--- src/rtl/latch_bank_write_scheduler_pkg.sv ---
`default_nettype none
// ----------------------------------------------------------------------------
// latch_sched_pkg : scheduler state type, default sizes, latch-enable decode
// Rev 1.0
// ----------------------------------------------------------------------------
package latch_sched_pkg;

  typedef enum logic [1:0] {
    IDLE   = 2'd0,
    SETUP  = 2'd1,
    STROBE = 2'd2,
    HOLD   = 2'd3
  } sched_state_t;

  localparam int DEF_N_REQ  = 4;
  localparam int DEF_DEPTH  = 4;
  localparam int DEF_DATA_W = 8;

  function automatic logic addr_in_range(input int addr, input int depth);
    return addr < depth;
  endfunction

  // One bit of the one-hot latch enable; an out-of-range address enables nothing.
  function automatic logic latch_en_bit(input int addr, input int idx, input int depth);
    return addr_in_range(addr, depth) && (addr == idx);
  endfunction

endpackage
`default_nettype wire

--- src/rtl/latch_bank_write_scheduler_rr_arbiter.sv ---
`default_nettype none
// ----------------------------------------------------------------------------
// rr_arbiter : combinational round-robin pick, search starts just after ptr
// Rev 1.0
// ----------------------------------------------------------------------------
module rr_arbiter
  import latch_sched_pkg::*;
#(
  parameter int N_REQ = DEF_N_REQ
) (
  input  logic [N_REQ-1:0]         req,
  input  logic [N_REQ-1:0]         mask,
  input  logic [$clog2(N_REQ)-1:0] ptr,
  output logic                     gnt_valid,
  output logic [$clog2(N_REQ)-1:0] gnt_idx
);

  localparam int IW = $clog2(N_REQ);

  logic [N_REQ-1:0] eligible;
  logic [IW-1:0]    cand;

  assign eligible = req & ~mask;

  // Walk from the farthest slot to the nearest so the nearest eligible one wins.
  always_comb begin
    gnt_valid = 1'b0;
    gnt_idx   = '0;
    cand      = '0;
    for (int k = N_REQ; k >= 1; k--) begin
      cand = IW'((int'(ptr) + k) % N_REQ);
      if (eligible[cand]) begin
        gnt_valid = 1'b1;
        gnt_idx   = cand;
      end
    end
  end

endmodule
`default_nettype wire

--- src/rtl/latch_bank_write_scheduler.sv ---
`default_nettype none
// ----------------------------------------------------------------------------
// latch_bank_write_scheduler : shares a latch bank between writers, setup/strobe/hold
// Rev 1.0
// ----------------------------------------------------------------------------
module latch_bank_write_scheduler
  import latch_sched_pkg::*;
#(
  parameter  int N_REQ  = DEF_N_REQ,
  parameter  int DEPTH  = DEF_DEPTH,
  parameter  int DATA_W = DEF_DATA_W,
  localparam int AW     = $clog2(DEPTH),
  localparam int IW     = $clog2(N_REQ)
) (
  input  logic                    clk,
  input  logic                    rst,
  input  logic [N_REQ-1:0]        req_valid,
  input  logic [N_REQ*AW-1:0]     req_addr,
  input  logic [N_REQ*DATA_W-1:0] req_data,
  output logic [N_REQ-1:0]        req_ready,
  output logic                    req_err,
  output logic [DEPTH-1:0]        st_en,
  output logic [DATA_W-1:0]       st_d,
  output logic                    busy,
  output logic [IW-1:0]           last_grant
);

  sched_state_t      state;
  logic [AW-1:0]     cap_addr;
  logic [N_REQ-1:0]  hold_mask;
  logic              gnt_valid;
  logic [IW-1:0]     gnt_idx;
  logic [AW-1:0]     sel_addr;
  logic [DATA_W-1:0] sel_data;
  logic [DEPTH-1:0]  en_dec;
  logic              cap_oor;

  // The requester finishing in HOLD still shows its old valid; keep it out of the pick.
  always_comb begin
    hold_mask = '0;
    if (state == HOLD) begin
      hold_mask[last_grant] = 1'b1;
    end
  end

  rr_arbiter #(
    .N_REQ(N_REQ)
  ) u_arb (
    .req      (req_valid),
    .mask     (hold_mask),
    .ptr      (last_grant),
    .gnt_valid(gnt_valid),
    .gnt_idx  (gnt_idx)
  );

  always_comb begin
    sel_addr = '0;
    sel_data = '0;
    for (int i = 0; i < N_REQ; i++) begin
      if (gnt_idx == IW'(i)) begin
        sel_addr = req_addr[i*AW +: AW];
        sel_data = req_data[i*DATA_W +: DATA_W];
      end
    end
  end

  always_comb begin
    en_dec = '0;
    for (int j = 0; j < DEPTH; j++) begin
      en_dec[j] = latch_en_bit(int'(cap_addr), j, DEPTH);
    end
  end

  assign cap_oor = !addr_in_range(int'(cap_addr), DEPTH);

  // st_d doubles as the captured data register: it only moves on a grant.
  always_ff @(posedge clk) begin
    if (rst) begin
      state      <= IDLE;
      cap_addr   <= '0;
      st_d       <= '0;
      st_en      <= '0;
      req_ready  <= '0;
      req_err    <= 1'b0;
      busy       <= 1'b0;
      last_grant <= IW'(N_REQ - 1);
    end else begin
      st_en     <= '0;
      req_ready <= '0;
      req_err   <= 1'b0;
      case (state)
        IDLE, HOLD: begin
          if (gnt_valid) begin
            state      <= SETUP;
            busy       <= 1'b1;
            last_grant <= gnt_idx;
            cap_addr   <= sel_addr;
            st_d       <= sel_data;
          end else begin
            state <= IDLE;
            busy  <= 1'b0;
          end
        end
        SETUP: begin
          state <= STROBE;
          st_en <= en_dec;
        end
        STROBE: begin
          state                 <= HOLD;
          req_ready[last_grant] <= 1'b1;
          req_err               <= cap_oor;
        end
        default: begin
          state <= IDLE;
          busy  <= 1'b0;
        end
      endcase
    end
  end

endmodule
`default_nettype wire
--- config.mk ---
export PLATFORM = asap7
export DESIGN_NAME = latch_bank_write_scheduler
export DESIGN_NICKNAME = d
export VERILOG_FILES = /design/src/rtl/latch_bank_write_scheduler_pkg.sv /design/src/rtl/latch_bank_write_scheduler_rr_arbiter.sv /design/src/rtl/latch_bank_write_scheduler.sv
export SDC_FILE = /design/constraint.sdc
export NUM_CORES = 1
export LEC_CHECK = 0
export ABC_CLOCK_PERIOD_IN_PS = 215
export BUFFER_PORTS_ARGS = -buffer_cell BUFx2_ASAP7_75t_R
export CAP_MARGIN = 20
export CORE_ASPECT_RATIO = 0.7
export CORE_MARGIN = 1
export CORE_UTILIZATION = 45
export CORNER = BC
export CTS_CLUSTER_SIZE = 8
export DETAILED_ROUTE_END_ITERATION = 8
export PLACE_DENSITY = 0.69
export SLEW_MARGIN = 20
export SYNTH_ARGS = -nofsm -noshare
export SYNTH_HDL_FRONTEND = slang
export SYNTH_SLANG_ARGS = --single-unit
--- constraint.sdc ---
# times in ps, capacitances in fF
create_clock -name clk -period 215 [get_ports clk]
set_input_delay 21.5 -clock clk [delete_from_list [all_inputs] [get_ports clk]]
set_output_delay 21.5 -clock clk [all_outputs]
set_load 5 [all_outputs]
==> results.sh, run 1 <==
export IMPL_status="complete, but fails checks"
export IMPL_violations="negative setup slack"
export IMPL_async_flop_share=0
export IMPL_std_cell_rows=25
export IMPL_die_w_um=12.0
export IMPL_min_from="rst"
export IMPL_finalNonFillerCells=377
export IMPL_routed_wl_m3_um=326
export IMPL_m2_length_um=350
export IMPL_holdPathEnd="busy"
export IMPL_firstDrtPassIters=3
export IMPL_die_area_um2=109
export IMPL_cellPowerDensity_mw_per_mm2=36700
export IMPL_rsz0062_at_grt="yes"
export IMPL_routed_wl_um=811
export IMPL_multiInputGateArea_um2=20.4
export IMPL_dieHeight_um=9.03
export IMPL_routabilityCongestion=0.565
export IMPL_worst_slack_ps=-7.92
export IMPL_layout_drive_gt1_share=0.419
export IMPL_synth_top_cells_by_area="DFFHQNx1 (21%), OA221x2 (15%), OR4x1 (13%)"
export IMPL_worstPathArrival_ps=247
export IMPL_fin_skew_ps=2.92
export IMPL_r2r_start="last_grant[0]"
export IMPL_r2r_end="cap_addr[1]"
export IMPL_slew_headroom=0.816
export IMPL_routedWlPerCell_um=2.15
export IMPL_p_leak_nw=22.1
export IMPL_start_kind="flip-flop"
export IMPL_fin_crit_sh=1.04
export IMPL_wl_m4_um=108
export IMPL_r2r_cells=9
export IMPL_drc=0
export IMPL_antenna_cells=0
export IMPL_synth_seq_cells=23
export IMPL_cts_tree="built"
export IMPL_drt_antenna_violating_nets=0
export IMPL_yosys_warnings=1
export IMPL_postSynthCellCount=264
export IMPL_fin_hold_ws_ps=12.7
export IMPL_start_util=0.471
export IMPL_synth_distinct_cells=35
export IMPL_nNetsFinal=374
export IMPL_area_growth_pct=20.8
export IMPL_fin_util=0.569
export IMPL_hold_class="input pin to flip-flop"
export IMPL_hpwl_um=591
export IMPL_io_pins=66
export IMPL_overflow=0
export IMPL_hold_viol_final=0
export IMPL_path_max_fanout=7
export IMPL_tightest_slew_ps=58.8
export IMPL_maxCapViolCount=0
export IMPL_worstPathRequired_ps=239
export IMPL_cp_end_kind="flip-flop"
export IMPL_setup_viol=10
export IMPL_cts_buffer_depth=2
export IMPL_critical_path_class="flip-flop to flip-flop"
export IMPL_core_area_um2=67.4
export IMPL_routed_via_density=7.44
export IMPL_fmax_ghz=4.49
export IMPL_clk_latency_ps=36
export IMPL_rrSetupSlack_ps=-8
export IMPL_fill_cells=364
export IMPL_synth_seq_area_share=0.211
export IMPL_syn_avg_cell_area_um2=0.120
export IMPL_finalMaxSlewViolations=0
export IMPL_vias=2804
export IMPL_cts_buffers_inserted=3
export IMPL_final_setup_tns_ps=-46.8
export IMPL_postCtsHoldBufs=0
export IMPL_grt_max_degree=22
export IMPL_peakVddDrop_mv=11.7
export IMPL_grt_pass1_wl_um=1270
export IMPL_cts_root_buffer_cell="BUFx2"
export IMPL_cts_sinks=23
export IMPL_synth_top_cell_area_share=0.211
export IMPL_post_place_ws_ps=-5.23
export IMPL_grtUsageTotal=0.0913
export IMPL_highest_layer="M5"
export IMPL_synth_net_count=310
export IMPL_ys_top_cells_by_count="INVx1 (46), OR4x1 (41), NAND2x1 (26)"
export IMPL_synth_most_common_cell="INVx1"
export IMPL_synth_top_area_cell="DFFHQNx1"
export IMPL_h_tree_depth=1
export IMPL_synth_ff_type="DFFHQNx1"
export IMPL_hold_depth=2
export IMPL_min_period_ps=223
export IMPL_syn_area_um2=31.8
export IMPL_regArea_um2=6.71
export IMPL_clk_pin_slew_ps=30
export IMPL_drt_iter0_markers=69
export IMPL_dp_cells=364
export IMPL_grt_pass1_vias=2557
export IMPL_portBuffers=64
==> worst max-delay path: stages, from the launching register on <==
cell and delay, ps:
DFFHQNx1 46, BUFx6f 18, BUFx6f 14, NOR2x2 8
AO22x2 24, NAND2x2 10, AOI211x1 24, BUFx3 28
OA221x2 26, AOI221x1 11
==> kinds of logic after synthesis <==
logic type,Yosys count,synth area share
other cells,1,0.00138
buf+inv,78,0.153
flops,23,0.211
xor+xnor,1,0.00505
compound gates,64,0.331
simple gates,97,0.298
==> cells in the final DEF (no fill, tap or decap), types with 5 or more instances in the layout <==
| cell type | synthesis | layout |
|---|---|---|
| AO21x1 | 16 | 16 |
| DFFHQNx1 | 23 | 23 |
| AOI221x1 | 10 | 10 |
| BUFx6f | 6 | 9 |
| INVx1 | 46 | 46 |
| NAND2x1 | 26 | 25 |
| AND2x2 | 7 | 5 |
| OA21x2 | 5 | 5 |
| BUFx2 | 17 | 68 |
| BUFx3 | 5 | 15 |
| OA221x2 | 20 | 20 |
| NOR2x1 | 9 | 8 |
| OR4x1 | 41 | 41 |
==> worst max path at each step <==
| stage | from | to |
|---|---|---|
| after floorplan | last_grant[1] | st_d[7] |
| after global placement | last_grant[0] | st_d[7] |
| after detailed placement | last_grant[0] | st_d[4] |
| after CTS | last_grant[0] | st_d[3] |
| after global routing | last_grant[0] | cap_addr[1] |
| final | last_grant[0] | cap_addr[1] |
==> registers in the layout, indices dropped and copies added (netlist names) <==
signal      cells
busy            1
last_grant      2
req_ready       4
st_en           4
st_d            8
state           2
cap_addr        2
==> through the flow <==
stage	power (mW)	cell area, um^2
floorplan	1.13	31.8
global placement	1.26	36.9
detailed placement	1.27	36.9
CTS	1.40	38.4
global route	1.45	38.4
finish	1.41	38.4
==> cell type report <==
cell class / count / area share
sequential: 23 / 0.175
clock buffer: 4 / 0.00760
multi-input combinational: 162 / 0.531
tap: 50 / 0.0380
inverter: 49 / 0.0570
timing repair buffer: 88 / 0.190
tie: 1 / 0.00114
==> what timing repair did <==
action	4_1_cts	5_1_grt
pin swaps	17	3
setup buffers	8	0
endpoints found under the setup margin	10	10
resized for setup	10	0
cloned	1	0
==> where the power goes <==
part | total [mW] | internal (mW) | switching, mW
clock | 0.0763 | 0.0250 | 0.0513
sequential | 0.293 | 0.257 | 0.0361
combinational | 1.04 | 0.465 | 0.572
==> routing by layer <==
| metal | global-route usage | vias up |
|---|---|---|
| M1 | - | 1079 |
| M6 | 0 | 0 |
| M3 | 0.156 | 235 |
| M5 | 0.0197 | 0 |
| M4 | 0.0283 | 36 |
| M7 | 0 | - |
| M2 | 0.239 | 1454 |
(Power assumes the default switching activity.)
==> inputs of run 2 (changes only) <==
MAX_ROUTING_LAYER = M5   (was unset)
==> results.sh, run 2 (synthesized netlist as in run 1, its figures left out) <==
export IMPL_hold_class="input pin to flip-flop"
export IMPL_regMostFlops="st_d"
export IMPL_min_period_ps=216
export IMPL_routed_via_density=7.39
export IMPL_worstPathRequired_ps=240
export IMPL_maxCapViolCount=0
export IMPL_slowest_delay_ps=58
export IMPL_clk_pin_slew_ps=30
export IMPL_setup_viol=2
export IMPL_drt_antenna_violating_nets=0
export IMPL_power_mw=1.39
export IMPL_critical_path_class="flip-flop to flip-flop"
export IMPL_cts_buffer_depth=2
export IMPL_largest_reg_flops=8
export IMPL_cts_root_buffer_cell="BUFx2"
export IMPL_fin_crit_sh=1.00
export IMPL_io_pins=66
export IMPL_grt_pass1_wl_um=1280
export IMPL_tightest_slew_ps=58.1
export IMPL_postCtsHoldBufs=0
export IMPL_grtUsageTotal=0.118
export IMPL_highest_layer="M5"
export IMPL_firstDrtPassIters=3
export IMPL_cp_end_kind="flip-flop"
export IMPL_die_w_um=12.0
export IMPL_cellPowerDensity_mw_per_mm2=36700
export IMPL_final_common_cell="BUFx2"
export IMPL_worstPathArrival_ps=240
export IMPL_path_buf_inv=2
export IMPL_die_area_um2=109
export IMPL_drt_iter0_markers=57
export IMPL_grt_max_degree=22
export IMPL_cpLargestDelayFamily="compound AO/OA/AOI/OAI gates"
export IMPL_routed_wl_um=815
export IMPL_path_cells="BUFx6f -> NAND2x2 -> OA21x2 -> OA21x2 -> AOI211x1 -> BUFx6f -> OA221x2 -> AOI221x1"
export IMPL_routedWlPerCell_um=2.18
export IMPL_worst_slack_ps=-0.989
export IMPL_top_regs="st_d (8), req_ready (4), st_en (4)"
export IMPL_fin_skew_ps=2.27
export IMPL_drc=0
export IMPL_fmax_ghz=4.63
export IMPL_vias=2762
export IMPL_peakVddDrop_mv=11.3
export IMPL_overflow=0
export IMPL_grt_pass1_vias=2507
export IMPL_antenna_cells=0
export IMPL_portBuffers=64
export IMPL_layout_common_cells="BUFx2 (68), INVx1 (46), OR4x1 (41)"
export IMPL_area_growth_pct=19.3
export IMPL_fin_util=0.562
export IMPL_m2_length_um=385
export IMPL_slew_headroom=0.819
export IMPL_layout_drive_gt1_share=0.414
export IMPL_start_kind="flip-flop"
export IMPL_clk_latency_ps=36
export IMPL_h_tree_depth=1
export IMPL_hpwl_um=605
export IMPL_fin_hold_ws_ps=10.9
export IMPL_core_area_um2=67.4
export IMPL_path_max_fanout=14
export IMPL_violations="negative setup slack"
export IMPL_slowest_stage="DFFHQNx2"
export IMPL_dieHeight_um=9.03
export IMPL_finalMaxSlewViolations=0
export IMPL_status="complete, but fails checks"
export IMPL_routabilityCongestion=0.628
export IMPL_cts_sinks=23
export IMPL_rsz0062_at_grt="yes"
export IMPL_p_leak_nw=21.6
export IMPL_cts_buffers_inserted=3
export IMPL_cts_tree="built"
export IMPL_std_cell_rows=25
export IMPL_wl_m4_um=98
export IMPL_hold_viol_final=0
export IMPL_start_util=0.471
export IMPL_routed_wl_m3_um=306
export IMPL_nNetsFinal=371
==> run 2: repair_timing <==
item                       CTS  global route
setup endpoints to repair   10             9
pin swaps                    0             4
cloned                       0             1
resized for setup            5             3
setup buffers                3             1
==> run 2: metal layers <==
layer | up-vias | GRT usage
M1 | 1073 | -
M2 | 1426 | 0.250
M5 | 0 | 0.0201
M3 | 226 | 0.140
M6 | 0 | -
M4 | 37 | 0.0333
M7 | - | -
==> run 2: final cells by class <==
cell class                      instances  area, um^2
Fill cell                             366        29.6
Multi-Input combinational cell        162        20.3
Timing Repair Buffer                   85        6.91
Sequential cell                        23        6.72
Inverter                               49        2.19
Tap cell                               50        1.46
Clock buffer                            4       0.292
Tie cell                                1      0.0437
==> run 2: worst paths after layout <==
| kind | from | end | slack [ps] | cells after the start |
|---|---|---|---|---|
| min | rst | busy | 11 | 2 |
| max | last_grant[0] | st_d[5] | -1 | 8 |
| max reg2reg | last_grant[0] | st_d[5] | -1 | 8 |
| min reg2reg | st_d[3] | st_d[3] | 49 | 2 |
==> run 2: through the flow <==
step / cell area, um^2 / TNS (ps) / std cells / worst slack [ps]
finish: 37.9 / -1.19 / 374 / -0.989
floorplan: 31.8 / 0 / 264 / 8.13
CTS: 37.6 / 0 / 372 / 0.134
detailed placement: 36.9 / -54.1 / 365 / -6.45
global route: 37.9 / -19.4 / 374 / -4.23
global placement: 36.9 / -27.9 / 365 / -3.86
==> run 2: where the power goes <==
group	total, mW	internal (mW)	switching, mW
clock network	0.0767	0.0250	0.0516
logic	1.02	0.451	0.565
registers	0.299	0.258	0.0409
total	1.39	0.734	0.657
==> inputs of run 3 (changes only) <==
CORE_MARGIN = unset   (was 1)
PLACE_DENSITY = 0.73   (was 0.69)
SYNTH_HIERARCHICAL = 1   (was unset)
SYNTH_MINIMUM_KEEP_SIZE = 0   (was unset)
==> results.sh, run 3 <==
export IMPL_status="complete, but fails checks"
export IMPL_violations="negative setup slack"
export IMPL_grt_max_degree=14
export IMPL_routedWlPerCell_um=1.46
export IMPL_regMostFlops="st_d"
export IMPL_final_common_cell="BUFx2"
export IMPL_synth_most_common_cell="INVx1"
export IMPL_drt_antenna_violating_nets=0
export IMPL_hold_viol_final=0
export IMPL_drc=0
export IMPL_largest_reg_flops=8
export IMPL_synth_top_area_cell="DFFHQNx1"
export IMPL_layout_common_cells="BUFx2 (68), INVx1 (31), AND2x2 (22), DFFHQNx1 (22), AO211x2 (20)"
export IMPL_r2r_start="last_grant[1]"
export IMPL_peakVddDrop_mv=10.5
export IMPL_routed_wl_um=424
export IMPL_stdcell_area_um2=29.4
export IMPL_slew_headroom=0.871
export IMPL_cts_tree="built"
export IMPL_rrSetupSlack_ps=-25
export IMPL_fmax_ghz=4.17
export IMPL_worstPathArrival_ps=268
export IMPL_regArea_um2=6.72
export IMPL_drt_iter0_markers=16
export IMPL_antenna_cells=0
export IMPL_ys_top_cells_by_count="INVx1 (36), DFFHQNx1 (23), AND2x2 (22)"
export IMPL_hold_depth=3
export IMPL_crit_path_start="last_grant[1]"
export IMPL_cp_end_kind="flip-flop"
export IMPL_synth_distinct_cells=27
export IMPL_yosys_warnings=33
export IMPL_clk_latency_ps=36
export IMPL_fin_crit_sh=1.12
export IMPL_start_kind="flip-flop"
export IMPL_top_regs="st_d (8), req_ready (4), st_en (4)"
export IMPL_place_area_um2=28.6
export IMPL_cp_common_cell="BUFx3"
export IMPL_worstPathRequired_ps=244
export IMPL_core_area_um2=46.5
export IMPL_rsz0062_at_grt="yes"
export IMPL_tightest_slew_ps=41.3
export IMPL_path_max_fanout=8
export IMPL_nNetsFinal=295
export IMPL_setup_viol=12
export IMPL_routabilityCongestion=0.566
export IMPL_area_growth_pct=36.7
export IMPL_synth_net_count=211
export IMPL_syn_area_um2=21.5
export IMPL_portBuffers=64
export IMPL_vias=1692
export IMPL_cts_buffers_inserted=3
export IMPL_final_setup_tns_ps=-243
export IMPL_multiInputGateArea_um2=12.3
export IMPL_grt_pass1_vias=1678
export IMPL_std_cell_rows=21
export IMPL_synth_ff_type="DFFHQNx1"
export IMPL_cts_sinks=23
export IMPL_layout_drive_gt1_share=0.641
export IMPL_clk_pin_slew_ps=30
export IMPL_hold_class="input pin to flip-flop"
export IMPL_maxCapViolCount=0
export IMPL_fin_skew_ps=3.12
export IMPL_synth_seq_area_share=0.311
export IMPL_holdPathEnd="last_grant[1]"
export IMPL_path_cells="BUFx3 -> INVx3 -> AND3x1 -> OR3x1 -> AO32x1 -> AO221x2 -> INVx2 -> BUFx3 -> AO211x2 -> AO32x2"
export IMPL_dieHeight_um=7.79
export IMPL_io_pins=66
export IMPL_finalMaxSlewViolations=0
export IMPL_cts_root_buffer_cell="BUFx2"
export IMPL_cts_buffer_depth=2
export IMPL_die_w_um=10.3
export IMPL_cellPowerDensity_mw_per_mm2=34800
export IMPL_fill_cells=238
export IMPL_slowest_stage="DFFHQNx2"
export IMPL_synth_seq_cells=23
export IMPL_min_from="rst"
export IMPL_r2r_end="st_d[1]"
export IMPL_start_util=0.463
export IMPL_worst_slack_ps=-24.9
export IMPL_synth_top_cells_by_area="DFFHQNx1 (31%), AO211x2 (22%), AND2x2 (8.9%)"
export IMPL_power_mw=1.03
export IMPL_min_period_ps=240
export IMPL_hpwl_um=367
export IMPL_syn_avg_cell_area_um2=0.131
export IMPL_p_leak_nw=17.6
export IMPL_grtUsageTotal=0.0857
export IMPL_firstDrtPassIters=4
export IMPL_overflow=0
export IMPL_post_place_ws_ps=-24.9
export IMPL_r2r_cells=10
export IMPL_postSynthCellCount=165
export IMPL_routed_via_density=5.83
export IMPL_h_tree_depth=1
export IMPL_grt_pass1_wl_um=692
export IMPL_async_flop_share=0
export IMPL_die_area_um2=80.0
export IMPL_critical_path_class="flip-flop to flip-flop"
export IMPL_synth_top_cell_area_share=0.311
export IMPL_slowest_delay_ps=46
## run 3: cell count changes in the layout (fill, tap and decap cells not counted), moves of 5 or more
| cell | change |
|---|---|
| NOR2x1 | -8 |
| AND3x1 | +12 |
| OA221x2 | -20 |
| INVx1 | -15 |
| BUFx3 | +5 |
| AO21x1 | -11 |
| AND2x2 | +16 |
| AO211x2 | +20 |
| OR4x1 | -40 |
| NAND2x1 | -22 |
| AOI221x1 | -9 |
| AO32x2 | +9 |
## run 3: cell families after synthesis
logic type,Yosys count,share of synthesized area
simple gates,50,0.209
buf+inv,46,0.116
compound gates,43,0.346
flops,23,0.311
xor+xnor,2,0.0156
other cells,1,0.00203
## run 3: timing repair
| item | CTS | global route |
|---|---|---|
| resized for setup | 2 | 0 |
| setup buffers | 3 | 0 |
| pin swaps | 2 | 0 |
| hold buffers | 0 | 1 |
| setup endpoints to repair | 12 | 13 |
| endpoints found under the hold margin | 0 | 1 |
## run 3: how the worst max path moves through the flow
stage	to	cells past startpoint
4_1_cts	st_d[1]	10
5_1_grt	st_d[2]	10
3_5_place_dp	st_d[5]	10
2_1_floorplan	st_d[0]	11
6_report	st_d[1]	10
3_3_place_gp	st_d[5]	10
## run 3: area by class of cell
cell class / instances / share of cell area
repair buffers: 88 / 0.237
inverters: 37 / 0.0584
well taps: 42 / 0.0416
flip-flops and latches: 23 / 0.228
tie cells: 1 / 0.00149
clock buffers: 4 / 0.0154
multi-input cells: 95 / 0.418
## run 3: through the flow
step / std cells / util / hold slack (ps)
finish: 290 / 0.633 / 13.5
global route: 290 / 0.633 / 11.6
CTS: 289 / 0.631 / 1.20
detailed placement: 282 / 0.614 / 40.9
global placement: 282 / 0.614 / 41.4
floorplan: 165 / - / 23.5
## run 3: layer usage
metal  global-route usage  wire length [um]
M2                  0.136               161
M3                  0.125               178
M4                 0.0198                27
M5                 0.0424                57
M6                      -                 0
M7                      -                 0
## run 3: power breakdown
| part | internal [mW] | switching [mW] |
|---|---|---|
| combinational | 0.339 | 0.314 |
| sequential | 0.249 | 0.0219 |
| clock | 0.0507 | 0.0514 |
## run 3: worst max-delay path, delay by kind of cell, from the launching register on
family / cells / cell delay (ps)
buf+inv: 4 / 54
simple gates: 2 / 34
flops: 1 / 46
compound gates: 4 / 96
